## config.mk

```make
export PLATFORM = ihp-sg13g2
export DESIGN_NAME = output_divider_flat
export DESIGN_NICKNAME = d
export VERILOG_FILES = /design/src/rtl/output_divider_pkg.sv /design/src/rtl/output_divider_if.sv /design/src/rtl/output_divider_step.sv /design/src/rtl/output_divider.sv /design/src/flat_wrapper.sv
export SDC_FILE = /design/constraint.sdc
export NUM_CORES = 1
export LEC_CHECK = 0
export ABC_AREA = 1
export BUFFER_PORTS_ARGS = -buffer_cell sg13g2_buf_4
export CAP_MARGIN = 20
export CORE_MARGIN = 24
export CORE_UTILIZATION = 40
export CTS_BUF_LIST = sg13g2_buf_8 sg13g2_buf_16
export DETAILED_ROUTE_END_ITERATION = 10
export SLEW_MARGIN = 20
export SYNTH_ARGS = -nofsm -noshare
export SYNTH_HDL_FRONTEND = slang
export SYNTH_HIERARCHICAL = 1
export SYNTH_SLANG_ARGS = --single-unit
```

## constraint.sdc

```tcl
create_clock -name clock -period 3.2 [get_ports clock]
set_clock_uncertainty 0.15 [all_clocks]
set_input_delay 0.16 -clock clock [delete_from_list [all_inputs] [get_ports clock]]
set_output_delay 0.16 -clock clock [all_outputs]
set_load 0.05 [all_outputs]
```

## src/rtl/output_divider_pkg.sv

```systemverilog
//------------------------------------------------------------------------------
// Module   : output_pkg
// Purpose  : Shared widths, state encoding and saturation value for the
//            histogram-equalisation output divider.
// Ports    : none (package)
// Revision : 1.0 - initial release
//------------------------------------------------------------------------------
`default_nettype none

package output_pkg;

  localparam int NUM_W = 28;  // scaled numerator (cdf - cdfMin) * 255
  localparam int DEN_W = 20;  // pixel-count denominator N - cdfMin
  localparam int OUT_W = 8;   // equalised pixel width, also iteration count

  localparam logic [7:0] PIX_MAX = 8'd255;

  typedef enum logic [1:0] {
    IDLE = 2'd0,
    DIV  = 2'd1,
    DONE = 2'd2
  } div_state_t;

endpackage

`default_nettype wire

```

## src/rtl/output_divider_if.sv

```systemverilog
//------------------------------------------------------------------------------
// Module   : output_divider_if
// Purpose  : Numerator/denominator input handshake and pixel result bus of
//            the output divider.
// Ports    : DataIn, StartIn, Denom (master -> slave)
//            ReadyIn, DataOut, StartOut, Dropped (slave -> master)
// Revision : 1.0 - initial release
//------------------------------------------------------------------------------
`default_nettype none

interface output_divider_if #(
  parameter int NUM_W = output_pkg::NUM_W,
  parameter int DEN_W = output_pkg::DEN_W,
  parameter int OUT_W = output_pkg::OUT_W
);

  logic [NUM_W-1:0] DataIn;
  logic             StartIn;
  logic [DEN_W-1:0] Denom;
  logic             ReadyIn;
  logic [OUT_W-1:0] DataOut;
  logic             StartOut;
  logic             Dropped;

  modport master (
    output DataIn, StartIn, Denom,
    input  ReadyIn, DataOut, StartOut, Dropped
  );

  modport slave (
    input  DataIn, StartIn, Denom,
    output ReadyIn, DataOut, StartOut, Dropped
  );

endinterface

`default_nettype wire

```

## src/rtl/output_divider_step.sv

```systemverilog
//------------------------------------------------------------------------------
// Module   : output_div_step
// Purpose  : One restoring-division step: compare den<<cnt against rem and
//            subtract when it fits. Purely combinational.
// Ports    : rem      in  NUM_W  current partial remainder
//            den      in  DEN_W  divisor
//            cnt      in  CNT_W  bit position being resolved
//            rem_next out NUM_W  remainder after this step
//            q_bit    out 1      quotient bit for position cnt
// Revision : 1.0 - initial release
//------------------------------------------------------------------------------
`default_nettype none

module output_div_step #(
  parameter int NUM_W = 28,
  parameter int DEN_W = 20,
  parameter int OUT_W = 8,
  parameter int CNT_W = 3
) (
  input  wire logic [NUM_W-1:0] rem,
  input  wire logic [DEN_W-1:0] den,
  input  wire logic [CNT_W-1:0] cnt,
  output logic      [NUM_W-1:0] rem_next,
  output logic                  q_bit
);

  // Wide enough for both the shifted divisor and the numerator plus one
  // spare bit, so the compare can never wrap.
  localparam int CMP_W = ((NUM_W > DEN_W + OUT_W) ? NUM_W : DEN_W + OUT_W) + 1;

  logic [CMP_W-1:0] shifted_den;
  logic [CMP_W-1:0] rem_ext;
  logic [CMP_W-1:0] diff;

  always_comb begin
    shifted_den = CMP_W'(den) << cnt;
    rem_ext     = CMP_W'(rem);
    diff        = rem_ext - shifted_den;
    q_bit       = (shifted_den <= rem_ext);
    // When the bit is set the difference is below rem, so it fits NUM_W.
    rem_next    = q_bit ? NUM_W'(diff) : rem;
  end

endmodule

`default_nettype wire

```

## src/rtl/output_divider.sv

```systemverilog
//------------------------------------------------------------------------------
// Module   : output_divider
// Purpose  : Final histogram-equalisation stage. Divides the scaled numerator
//            by (N - cdfMin) with an OUT_W-iteration restoring divider and
//            emits the equalised pixel with a one-cycle strobe. Quotients that
//            cannot fit, or a zero denominator, saturate to all ones.
// Ports    : clock, reset (sync, active-high)
//            bus (output_divider_if.slave): DataIn, StartIn, Denom, ReadyIn,
//            DataOut, StartOut, Dropped
// Config   : OUTPUT_DIVIDER_ROUND_EN - round-half-up in DONE (saturating);
//            undefined gives a truncating quotient.
// Revision : 1.0 - initial release
//------------------------------------------------------------------------------
`default_nettype none

module output_divider #(
  parameter int NUM_W = output_pkg::NUM_W,
  parameter int DEN_W = output_pkg::DEN_W,
  parameter int OUT_W = output_pkg::OUT_W
) (
  input  wire logic          clock,
  input  wire logic          reset,
  output_divider_if.slave    bus
);

  import output_pkg::*;

  localparam int CNT_W = (OUT_W > 1) ? $clog2(OUT_W) : 1;
  localparam int CMP_W = ((NUM_W > DEN_W + OUT_W) ? NUM_W : DEN_W + OUT_W) + 1;
  localparam logic [OUT_W-1:0] SAT_VAL = {OUT_W{1'b1}};

  div_state_t       state;
  logic [NUM_W-1:0] rem;
  logic [DEN_W-1:0] den;
  logic [OUT_W-1:0] quot;
  logic [CNT_W-1:0] cnt;
  logic [OUT_W-1:0] data_out;
  logic             start_out;
  logic             dropped;

  logic [NUM_W-1:0] step_rem;
  logic             step_q;
  logic             overflow;
  logic [OUT_W-1:0] final_quot;

  output_div_step #(
    .NUM_W (NUM_W),
    .DEN_W (DEN_W),
    .OUT_W (OUT_W),
    .CNT_W (CNT_W)
  ) u_step (
    .rem      (rem),
    .den      (den),
    .cnt      (cnt),
    .rem_next (step_rem),
    .q_bit    (step_q)
  );

  // Quotient would need more than OUT_W bits (or divisor is zero).
  assign overflow = (bus.Denom == '0) ||
                    (CMP_W'(bus.DataIn) >= (CMP_W'(bus.Denom) << OUT_W));

`ifdef OUTPUT_DIVIDER_ROUND_EN
  logic round_up;
  // A saturated quotient is already all ones, so the saturating increment
  // leaves that path unrounded without a separate flag.
  assign round_up   = ((CMP_W'(rem) << 1) >= CMP_W'(den)) && (quot != SAT_VAL);
  assign final_quot = round_up ? quot + OUT_W'(1) : quot;
`else
  assign final_quot = quot;
`endif

  always_ff @(posedge clock) begin
    if (reset) begin
      state     <= IDLE;
      rem       <= '0;
      den       <= '0;
      quot      <= '0;
      cnt       <= '0;
      data_out  <= '0;
      start_out <= 1'b0;
      dropped   <= 1'b0;
    end else begin
      // Result bus is only non-zero during the strobe cycle.
      start_out <= 1'b0;
      data_out  <= '0;

      if (bus.StartIn && (state != IDLE)) begin
        dropped <= 1'b1;
      end

      case (state)
        IDLE: begin
          if (bus.StartIn) begin
            rem <= bus.DataIn;
            den <= bus.Denom;
            if (overflow) begin
              quot  <= SAT_VAL;
              state <= DONE;
            end else begin
              quot  <= '0;
              cnt   <= CNT_W'(OUT_W - 1);
              state <= DIV;
            end
          end
        end
        DIV: begin
          rem <= step_rem;
          if (step_q) begin
            quot[cnt] <= 1'b1;
          end
          if (cnt == '0) begin
            state <= DONE;
          end else begin
            cnt <= cnt - CNT_W'(1);
          end
        end
        DONE: begin
          data_out  <= final_quot;
          start_out <= 1'b1;
          state     <= IDLE;
        end
        default: state <= IDLE;
      endcase
    end
  end

  assign bus.ReadyIn  = (state == IDLE);
  assign bus.DataOut  = data_out;
  assign bus.StartOut = start_out;
  assign bus.Dropped  = dropped;

endmodule

`default_nettype wire

```

## src/flat_wrapper.sv

```systemverilog
// flat-port wrapper written by rule: the top's interface ports become plain ports
module output_divider_flat import output_pkg::*;
#(
  parameter int NUM_W = output_pkg::NUM_W,
  parameter int DEN_W = output_pkg::DEN_W,
  parameter int OUT_W = output_pkg::OUT_W
)
  (clock, reset, bus_DataIn, bus_StartIn, bus_Denom, bus_ReadyIn, bus_DataOut, bus_StartOut, bus_Dropped);
  output_divider_if #(.NUM_W(NUM_W), .DEN_W(DEN_W), .OUT_W(OUT_W)) bus_i ();
  input  wire logic clock;
  input  wire logic reset;
  input wire logic [$bits(bus_i.DataIn)-1:0] bus_DataIn;
  input wire logic [$bits(bus_i.StartIn)-1:0] bus_StartIn;
  input wire logic [$bits(bus_i.Denom)-1:0] bus_Denom;
  output wire logic [$bits(bus_i.ReadyIn)-1:0] bus_ReadyIn;
  output wire logic [$bits(bus_i.DataOut)-1:0] bus_DataOut;
  output wire logic [$bits(bus_i.StartOut)-1:0] bus_StartOut;
  output wire logic [$bits(bus_i.Dropped)-1:0] bus_Dropped;
  assign bus_i.DataIn = bus_DataIn;
  assign bus_i.StartIn = bus_StartIn;
  assign bus_i.Denom = bus_Denom;
  assign bus_ReadyIn = bus_i.ReadyIn;
  assign bus_DataOut = bus_i.DataOut;
  assign bus_StartOut = bus_i.StartOut;
  assign bus_Dropped = bus_i.Dropped;
  output_divider #(.NUM_W(NUM_W), .DEN_W(DEN_W), .OUT_W(OUT_W)) u_core (.clock(clock), .reset(reset), .bus(bus_i));
endmodule
```

# --- After elaboration in Yosys (flattened, before gate mapping) ---
# Index checks and enable logic that the tools add are counted.
word_totals:
  output_inout_bits: 11
  inputBits: 51
  word_cells: 55
  regBits: 71
classes:
  n_reduce_logical: 13
  n_eq_ne: 7
  n_lt_le_gt_ge: 4
  n_bitwise: 2
  muxes: 18
  shift: 1
  addsub: 2
op_table:
  columns: ["operator", "n"]
  rows:
  - ["$mux W28", 2]
  - ["$pmux W28 S2", 1]
  - ["$le A29 B28 Y1", 1]
  - ["$shl A20 B3 Y29", 1]
  - ["$ge A28 B28 Y1", 1]
  - ["$sub A28 B28 Y28", 1]
  - ["$mux W8", 3]
  - ["$logic_not A20 Y1", 1]
  - ["$pmux W8 S2", 1]
  - ["$mux W3", 3]
  - ["$or A8 B8 Y8", 1]
  - ["$mux W2", 3]
  - ["$ne A2 B2 Y1 const B", 3]
  - ["$pmux W3 S2", 1]
  - ["$lt A3 B4 Y1 const B", 1]
  - ["$ne A2 B1 Y1 const B", 2]
  - ["$pmux W2 S2", 1]
  - ["$reduce_and A2 Y1", 2]
  - ["$reduce_and A4 Y1", 1]
  - ["$reduce_bool A2 Y1", 2]
  - ["$demux W1 S3", 1]
  - ["$ge A3 B1 Y1 const B", 1]
  - ["$logic_not A3 Y1", 1]
  - ["$reduce_and A3 Y1", 1]
  - ["9 further kinds", 11]

# --- Longest topological paths before layout ---
# Gate-level depths: netlist of the first run.
depth:
  word_depth: 7
  mapped_depth: 36
  ltp_nobuf: 32

# --- Cells and area by module ---
# Netlist of the first run, hierarchy kept.
modules_own_cells:
  columns: ["module", "area_each_um2", "seq_area_each_um2", "cells_per_inst", "n_inst"]
  rows:
  - ["output_divider", 6573.4, 3478.2, 434, 1]
  - ["output_div_step", 5343.3, 0.0, 566, 1]

# --- Worst setup path after synthesis of the first run ---
# OpenSTA, ideal clock, no wires.
synth_path:
  path_kind: "register to register"
  from: "reg u_core.cnt[0]"
  to: "reg u_core.quot[5] (netlist: u_core/final_quot[5])"
  path_slack_ps: 597
  setup_time_ps: 125
  path_stages_with_launch: 33
  arrival_time_ps: 2328
  synth_period_minus_slack_ps: 2603
  path_cell_list: "dfrbpq_1 buf_16 buf_16 o21ai_1 nand2b_1 o21ai_1 o21ai_1 nand2b_2 nand2_2 nand2b_2 nor2_2 nand2_2 nand2b_2 nand2_2 nand2b_2 nand2_2 nand2b_2 nand2_2 nand2_2 nand2_2 nand2_2 nand2_2 nand2_2 nand2_2 nand2_2 buf_8 nand2_2 buf_8 buf_16 a21oi_2 inv_1 o21ai_1 a21oi_1"
synth_between:
  elab_cells_between_ends: 12
  cone_classes: "order compare (3); eq/ne (1); shift (1); mux (4); bitwise (1); reduce/logical (2)"
synth_rtl:
  columns: ["element", "line", "text"]
  rows:
  - ["start: declaration", "output_divider.sv:36", "logic [CNT_W-1:0] cnt;"]
  - ["start signal: assignment", "output_divider.sv:102", "cnt <= CNT_W'(OUT_W - 1);"]
  - ["start signal: assignment", "output_divider.sv:115", "cnt <= cnt - CNT_W'(1);"]
  - ["$shl A20 B3 Y29", "output_divider_step.sv:36", "shifted_den = CMP_W'(den) << cnt;"]
  - ["$le A29 B28 Y1", "output_divider_step.sv:39", "q_bit = (shifted_den <= rem_ext);"]
  - ["named net u_core.step_q", "output_divider.sv:42", "logic step_q;"]
  - ["$ne A2 B1 Y1 (no source line)", null, null]
  - ["$reduce_and A3 Y1 (no source line)", null, null]
  - ["end signal: assignment", "output_divider.sv:78", "quot <= '0;"]
  - ["end signal: assignment", "output_divider.sv:98", "quot <= SAT_VAL;"]
  - ["end signal: assignment", "output_divider.sv:101", "quot <= '0;"]
  - ["end: declaration", "output_divider.sv:35", "logic [OUT_W-1:0] quot;"]
# The timed path passes the listed nets, and every way through them passes these cells. The select of a mux whose other input is x is not followed.
# A chain may end at the register's enable or synchronous reset.

# --- Worst setup path in the final report of the first run ---
layout_path:
  from: "reg u_core.cnt[0]"
  to: "reg u_core.rem[1]"
layout_between:
  elab_chain_cells: 4
  elab_cells_between_ends: 7
  cone_classes: "add/sub (1); order compare (1); eq/ne (1); shift (1); mux (2); reduce/logical (1)"
layout_rtl:
  columns: ["element", "line", "text"]
  rows:
  - ["$shl A20 B3 Y29", "output_divider_step.sv:36", null]
  - ["$le A29 B28 Y1", "output_divider_step.sv:39", null]
  - ["named net u_core.step_q", "output_divider.sv:42", null]
  - ["$ne A2 B1 Y1 (no source line)", null, null]
  - ["$reduce_and A3 Y1 (no source line)", null, null]
  - ["end signal: assignment", "output_divider.sv:95", "rem <= bus.DataIn;"]
  - ["end signal: assignment", "output_divider.sv:108", "rem <= step_rem;"]
  - ["end: declaration", "output_divider.sv:33", "logic [NUM_W-1:0] rem;"]
# The timed path passes the listed nets, and every way through them passes these cells. The select of a mux whose other input is x is not followed.

==> results of run 1 <==
==> cell usage in the layout, fill, tap and decap left out, types with 5 or more instances in the layout <==
| cell | count |
|---|---|
| nand2_1 | 137 |
| a21oi_1 | 132 |
| inv_1 | 103 |
| o21ai_1 | 96 |
| nor2_1 | 91 |
| nand2_2 | 84 |
| dfrbpq_1 | 71 |
| tiehi | 71 |
| buf_4 | 62 |
| buf_1 | 61 |
| nand3_1 | 59 |
| dlygate4sd3_1 | 47 |
| nor2b_1 | 47 |
| nand2b_1 | 36 |
| xnor2_1 | 23 |
| buf_16 | 16 |
| nor2_2 | 9 |
| a22oi_1 | 9 |
| inv_2 | 8 |
| nor3_1 | 8 |
| nand2b_2 | 7 |
| a221oi_1 | 6 |
| buf_2 | 6 |
| and2_1 | 5 |
| a21oi_2 | 5 |
==> worst max path at each step <==
stage | to
global route | u_core/rem[4]
global placement | u_core/rem[21]
finish | u_core/rem[1]
floorplan | u_core/final_quot[5]
detailed placement | u_core/final_quot[0]
CTS | u_core/final_quot[0]
==> flip-flops by register name, summed over array words and instances, names as in the netlist <==
name,cells
u_core/rem,28
u_core/den,20
u_core/bus.DataOut,8
u_core/final_quot,8
u_core/cnt,3
u_core/state,2
u_core/bus.Dropped,1
u_core/bus.StartOut,1
==> power breakdown <==
group / internal, mW / switching (mW) / total, mW
clock: 0.756 / 0.329 / 1.09
sequential: 1.35 / 0.0700 / 1.42
combinational: 0.756 / 1.15 / 1.91
==> critical path: cells and delay by family (launching register included) <==
family	cells	cell delay, ps
simple gates	25	1410
flops	1	270
buf+inv	4	610
compound gates	4	290
==> per-layer routing <==
| layer | vias to the layer above | track usage [%] | wire length, um | part of all wire, % |
|---|---|---|---|---|
| Metal1 | 3679 | - | - | - |
| Metal2 | 3050 | 17.2 | 13600 | 52 |
| Metal3 | 120 | 11.9 | 11800 | 45 |
| Metal4 | 0 | 0 | 646 | 2.5 |
| Metal5 | - | 0 | 0 | 0 |
==> cell type report <==
class	count	area, um2
fillers	1782	14600
multi-input cells	775	7130
flip-flops and latches	71	3480
repair buffers	176	2160
clock buffers	17	749
inverters	107	631
tie cells	71	515
clock inverters	9	49.0
==> repair_timing <==
action,in CTS,in global routing
setup buffers,0,3
hold buffers,47,0
resized for setup,0,3
endpoints found under the setup margin,0,29
endpoints found under the hold margin,46,0
==> kinds of logic (layout without fill, tap and decap cells) <==
logic type	count (synthesis)	count (layout)	share of synthesized area [%]
XOR/XNOR	25	25	3.05
buffers and inverters	153	309	10.9
flip-flops	71	71	29.2
AO/OA/AOI/OAI	251	251	19.8
other	1	71	0.0609
multiplexers	3	3	0.472
AND/OR/NAND/NOR	496	496	36.5
==> metrics by stage <==
step	util (%)	setup WS, ps	hold WS, ps	area, um2	cells
3_3_place_gp	44.8	311	135	13100	1150
2_1_floorplan	-	597	107	12400	1070
6_report	50.2	310	23.8	14700	1226
5_1_grt	50.2	28.3	34.8	14700	1226
3_5_place_dp	44.8	189	141	13100	1150
4_1_cts	50.1	184	0.321	14700	1223
==> qor.yml, run 1 <==
sta:
  worst_pin_slew_ps: 362
  slew_viol_final: 0
  fin_crit_ps: 2890
  clock.fmax_mhz: 346
  fin_crit_sh_pct: 90.3
  hold_viol: 0
  grt_setup_unrepaired: "no"
  slew-limit-headroom_pct: 85.6
  drv_fanout: 1
  setup_violations: 0
  setup_tns_ps: 0
critical_path:
  rrSetupSlack_ps: 310
  cp_slowest_stage_delay_ps: 270
  r2r_end: "u_core/rem[1]"
  end_kind: "flop"
  r2r_cells: 33
  critPathLaunchType: "flop"
  cp_slowest_cell: "dfrbpq_1"
  setup.worst_path.class: "reg2reg"
  crit_path_start: "u_core/cnt[0]"
  arrival_ps: 2910
  critPathMaxFanout: 8
  path_common_cell: "nand2_2"
  cp.required_ps: 3220
  r2r-start: "u_core/cnt[0]"
power:
  power.density_mw_per_mm2: 300
  ir_worst_vdd_mv: 7.20
  power_mw: 4.42
  leakage_nw: 1000
global_routing:
  grt_use_total_pct: 7.12
  grt_pass1_wl_um: 40400
  grt_pass1_vias: 6789
  grt_overflow: 0
  grt_max_degree: 17
  antenna_found_initial: 0
route:
  drc: 0
  route.vias.total: 6849
  drtPass1Iterations: 5
  avgRoutedWirePerCell_um: 21.2
  vias_per_cell: 5.59
  ant_nets: 0
  drtIter0Drc: 301
  wl_um: 26000
synthesis:
  synth_cell_types: 37
  yosysMostFrequentCell: "nand2_1"
  syn_inst: 1000
  synth.top_cell.area_share_pct: 29.2
  synthTopCellsByArea: "dfrbpq_1 29%, a21oi_1 10%, nand2_1 8.3%, nand2_2 7.7%, o21ai_1 7.3%"
  ys_ff_latch: 71
  ys_seq_area_share_pct: 29.2
  synth_common_cells: "137 x nand2_1, 132 x a21oi_1, 96 x o21ai_1, 95 x inv_1, 91 x nor2_1"
  synthesis.area_mm2: 0.0119
  syn_area_per_cell_um2: 11.9
  yosysWarningCount: 5
  synth_flop_cell: "dfrbpq_1"
  synth_largest_area_cell: "dfrbpq_1"
clock_tree:
  root_buffer: "buf_8"
  htreeDepth: 4
  clk_path_buf_depth: 2
  clk_pin_slew_ps: 30
  cts_tree: "built"
  cts_sinks: 71
  numCtsBuffers: 17
  clk_latency_ps: 300
die:
  die_y_um: 221
  rows: 45
  die_w_um: 221
  dieArea_mm2: 0.0487
  tapCellCount: 0
  coreArea_mm2: 0.0293
  pin_count: 62
  start_util_pct: 40.7
layout:
  nNetsFinal: 1270
  n_antenna_cell: 0
  final_layout_size_suffix_gt1_share_pct: 17.0
  area_growth_pct: 23.5
min_path:
  hold_class: "in2reg"
  min_from: "bus_DataIn[21]"
  min_to: "u_core/rem[21]"
  holdPathStages: 5
status:
  status: "complete, but fails checks"
  violations: "max-fanout violations"
placement:
  gp_congestion: 0.514
  dp_hpwl_um: 21000
  io_buffers: 61
run:
  max_cap_violations: 0
(Power assumes the default switching activity.)
==> inputs of run 2 (changes only) <==
- ABC_AREA: 1 -> not set
==> run 2 against run 1 <==
Effect of this change:
- the run still ends with max-fanout violations unresolved
- die area is 4.2% higher
- first-iteration DRC count is 0.33% higher
- sequential power is 3% lower
- combinational power is 18% lower
- routed wire length is 8.3% higher
- cell count is 3.1% lower
- global-route usage is 0.15 points higher
- non-clock buffer count is 23 higher
- register-to-register slack worse by 170 ps
- hold slack worse by 14 ps
- flip-flop and latch count stayed put
- critical path type unchanged
- highest routed layer is now Metal5
==> qor.yml, run 2 <==
status:
  status: "complete, but fails checks"
  violations: "max-fanout violations"
clock_tree:
  clk_path_buf_depth: 2  # unchanged
  clk_pin_slew_ps: 30  # about the same
  cts_tree: "built"
  root_buffer: "buf_8"
  numCtsBuffers: 17  # unchanged
  cts_sinks: 71  # unchanged
  htreeDepth: 4  # unchanged
  clk_latency_ps: 300  # about the same
critical_path:
  end_kind: "flop"
  critPathLaunchType: "flop"
  arrival_ps: 3080  # +170 ps
  path_cells: "buf_8 -> buf_1 -> mux4_1 -> mux2_1 -> xnor2_1 -> nand2_1 -> o21ai_1 -> a221oi_1 -> o21ai_1 -> a221oi_1 -> o21ai_1 -> o21ai_1 -> xnor2_1 -> nand2_1 -> xnor2_1 -> nand2_1 -> a21oi_1 -> a21oi_1 -> nor2_1"
  cp_top_family: "compound AO/OA/AOI/OAI gates"
  cp_slowest_cell: "mux4_1"
  crit_buf_inv: 2  # -2
  crit_path_start: "u_core/cnt[0]"
  crit_cells: 19  # -42%
  setup.worst_path.class: "reg2reg"
  rrSetupSlack_ps: 140  # -170 ps
  crit_end: "u_core/rem[25]"
  cp_slowest_stage_delay_ps: 260  # about the same
  cp.required_ps: 3230  # about the same
  r2r-start: "u_core/cnt[0]"
  critPathMaxFanout: 6  # -2
  r2r_end: "u_core/rem[25]"
  path_common_cell: "o21ai_1"
  r2r_cells: 19  # -42%
layout:
  final_area_mm2: 0.0157  # +6.3%
  nNetsFinal: 1232  # -3.0%
  n_antenna_cell: 0  # unchanged
  largest_reg_flops: 28  # unchanged
  area_growth_pct: 24.7
  final_layout_size_suffix_gt1_share_pct: 9.85  # -7.1 points
  post-route-util_pct: 50.8  # +0.59 points
  fin_cells: 1188  # -3.1%
  final_cell_mix: "175 x nand2_1, 111 x a21oi_1, 73 x buf_1"
  n_fill_cell: 1849  # +3.8%
  mostFrequentLayoutCell: "nand2_1"
  top_register: "u_core/rem"
  top_regs: "u_core/rem (28), u_core/den (20)"
placement:
  io_buffers: 61  # unchanged
  dp_hpwl_um: 22300  # +6.0%
  gp_congestion: 0.473  # -8.1%
  dpl_cell_area_mm2: 0.0139  # +5.8%
  dp.cells: 1098  # -4.5%
  place_ws_ps: 123  # -66.1 ps
global_routing:
  grt_use_total_pct: 7.28  # +0.15 points
  grt_max_degree: 17  # unchanged
  antenna_found_initial: 0  # unchanged
  grt_pass1_vias: 7092  # +4.5%
  grt_pass1_wl_um: 44200  # +9.4%
  grt_overflow: 0  # unchanged
sta:
  slew-limit-headroom_pct: 83.7  # -1.9 points
  clock.fmax_mhz: 327  # -5.5%
  fin_crit_sh_pct: 95.5  # +5.2 points
  setup_tns_ps: 0  # unchanged
  worst_pin_slew_ps: 409  # +47.1 ps
  fin_hold_ws_ps: 9.27  # -14.5 ps
  slew_viol_final: 0  # unchanged
  fin_ws_ps: 144  # -167 ps
  hold_viol: 0  # unchanged
  fin_crit_ps: 3060  # +167 ps
  setup_violations: 0  # unchanged
  drv_fanout: 1  # unchanged
route:
  drc: 0  # unchanged
  drtIter0Drc: 302  # +0.33%
  ant_nets: 0  # unchanged
  drtPass1Iterations: 5  # unchanged
  avgRoutedWirePerCell_um: 23.7  # +12%
  wl_um: 28200  # +8.3%
  vias_per_cell: 5.97  # +6.9%
  route.vias.total: 7096  # +3.6%
synthesis:
  ys_seq_area_share_pct: 27.7  # -1.5 points
  synth.top_cell.area_share_pct: 27.7  # -1.5 points
  synthTopCellsByArea: "dfrbpq_1 28%, nand2_1 10%, a21oi_1 8.1%, xnor2_1 6.2%, mux4_1 6.1%"
  synth_common_cells: "175 x nand2_1, 112 x a21oi_1, 71 x dfrbpq_1, 68 x nor2_1, 63 x o21ai_1"
  yosysMostFrequentCell: "nand2_1"
  synthesis.area_mm2: 0.0126  # +5.4%
  syn_inst: 965  # -3.5%
  synth_largest_area_cell: "dfrbpq_1"
  syn_area_per_cell_um2: 13.0  # +9.2%
  synth_cell_types: 40  # +8.1%
  ys_ff_latch: 71  # unchanged
  yosysWarningCount: 5  # unchanged
  synth_flop_cell: "dfrbpq_1"
die:
  start_util_pct: 40.8  # +0.11 points
  rows: 46  # +2.2%
  die_y_um: 225  # +2.1%
  tapCellCount: 0  # unchanged
  pin_count: 62  # unchanged
  dieArea_mm2: 0.0507  # +4.2%
  coreArea_mm2: 0.0308  # +5.1%
  die_w_um: 225  # +2.1%
power:
  power_mw: 4.02  # -8.9%
  ir_worst_vdd_mv: 14.9  # +110%
  power.density_mw_per_mm2: 257  # -14%
  leakage_nw: 1030  # +3.2%
run:
  max_cap_violations: 0  # unchanged
min_path:
  hold_class: "in2reg"
  holdPathStages: 5  # unchanged
run 2: how the worst min path moves through the flow:
stage	from	to	slack [ps]
after floorplan	u_core/final_quot[0]	u_core/bus.DataOut[0]	100
after global placement	u_core/final_quot[4]	u_core/bus.DataOut[4]	110
after detailed placement	u_core/final_quot[4]	u_core/bus.DataOut[4]	110
after CTS	bus_DataIn[15]	u_core/rem[15]	20
after global routing	bus_DataIn[16]	u_core/rem[16]	40
final	bus_DataIn[16]	u_core/rem[16]	9
run 2: layout make-up:
| type | instances | area (um2) | area share (%) |
|---|---|---|---|
| multi-input combinational | 769 | 8140 | 52.0 |
| sequential | 71 | 3480 | 22.2 |
| timing repair buffer | 199 | 2430 | 15.5 |
| clock buffer | 17 | 749 | 4.79 |
| tie | 71 | 515 | 3.29 |
| inverter | 52 | 285 | 1.82 |
| clock inverter | 9 | 49.0 | 0.313 |
run 2: routing by layer:
layer,routed length [um],track usage (%)
Metal2,15300,18.1
Metal3,12000,11.5
Metal4,889,0.215
Metal5,3,0
run 2: cells by family (layout without fill, tap and decap cells):
kind of cell / Yosys count / in the layout / synth area share (%)
buf+inv: 124 / 277 / 7.63
xor+xnor: 62 / 62 / 7.17
compound gates: 223 / 223 / 17.5
mux: 47 / 47 / 9.99
flops: 71 / 71 / 27.7
simple gates: 437 / 437 / 29.9
other cells: 1 / 71 / 0.0578
run 2: repair_timing:
| action | in CTS | in global routing |
|---|---|---|
| hold endpoints to repair | 48 | 0 |
| setup endpoints to repair | 0 | 20 |
| setup buffers | 0 | 16 |
| gates resized for setup | 0 | 10 |
| hold buffers | 48 | 0 |
run 2: power breakdown:
part           total, mW  internal, mW  switching, mW
sequential          1.38          1.31         0.0689
combinational       1.56         0.731          0.828
clock               1.08         0.755          0.326
total               4.02          2.80           1.22
run 2: worst reg2reg max path, stage delays in order (launching register included):
cell	delay, ps
dfrbpq_2	230
buf_8	110
buf_1	120
mux4_1	260
mux2_1	180
xnor2_1	120
nand2_1	90
o21ai_1	90
a221oi_1	250
o21ai_1	170
a221oi_1	250
o21ai_1	180
o21ai_1	210
xnor2_1	140
nand2_1	80
xnor2_1	100
nand2_1	40
a21oi_1	60
a21oi_1	70
nor2_1	40
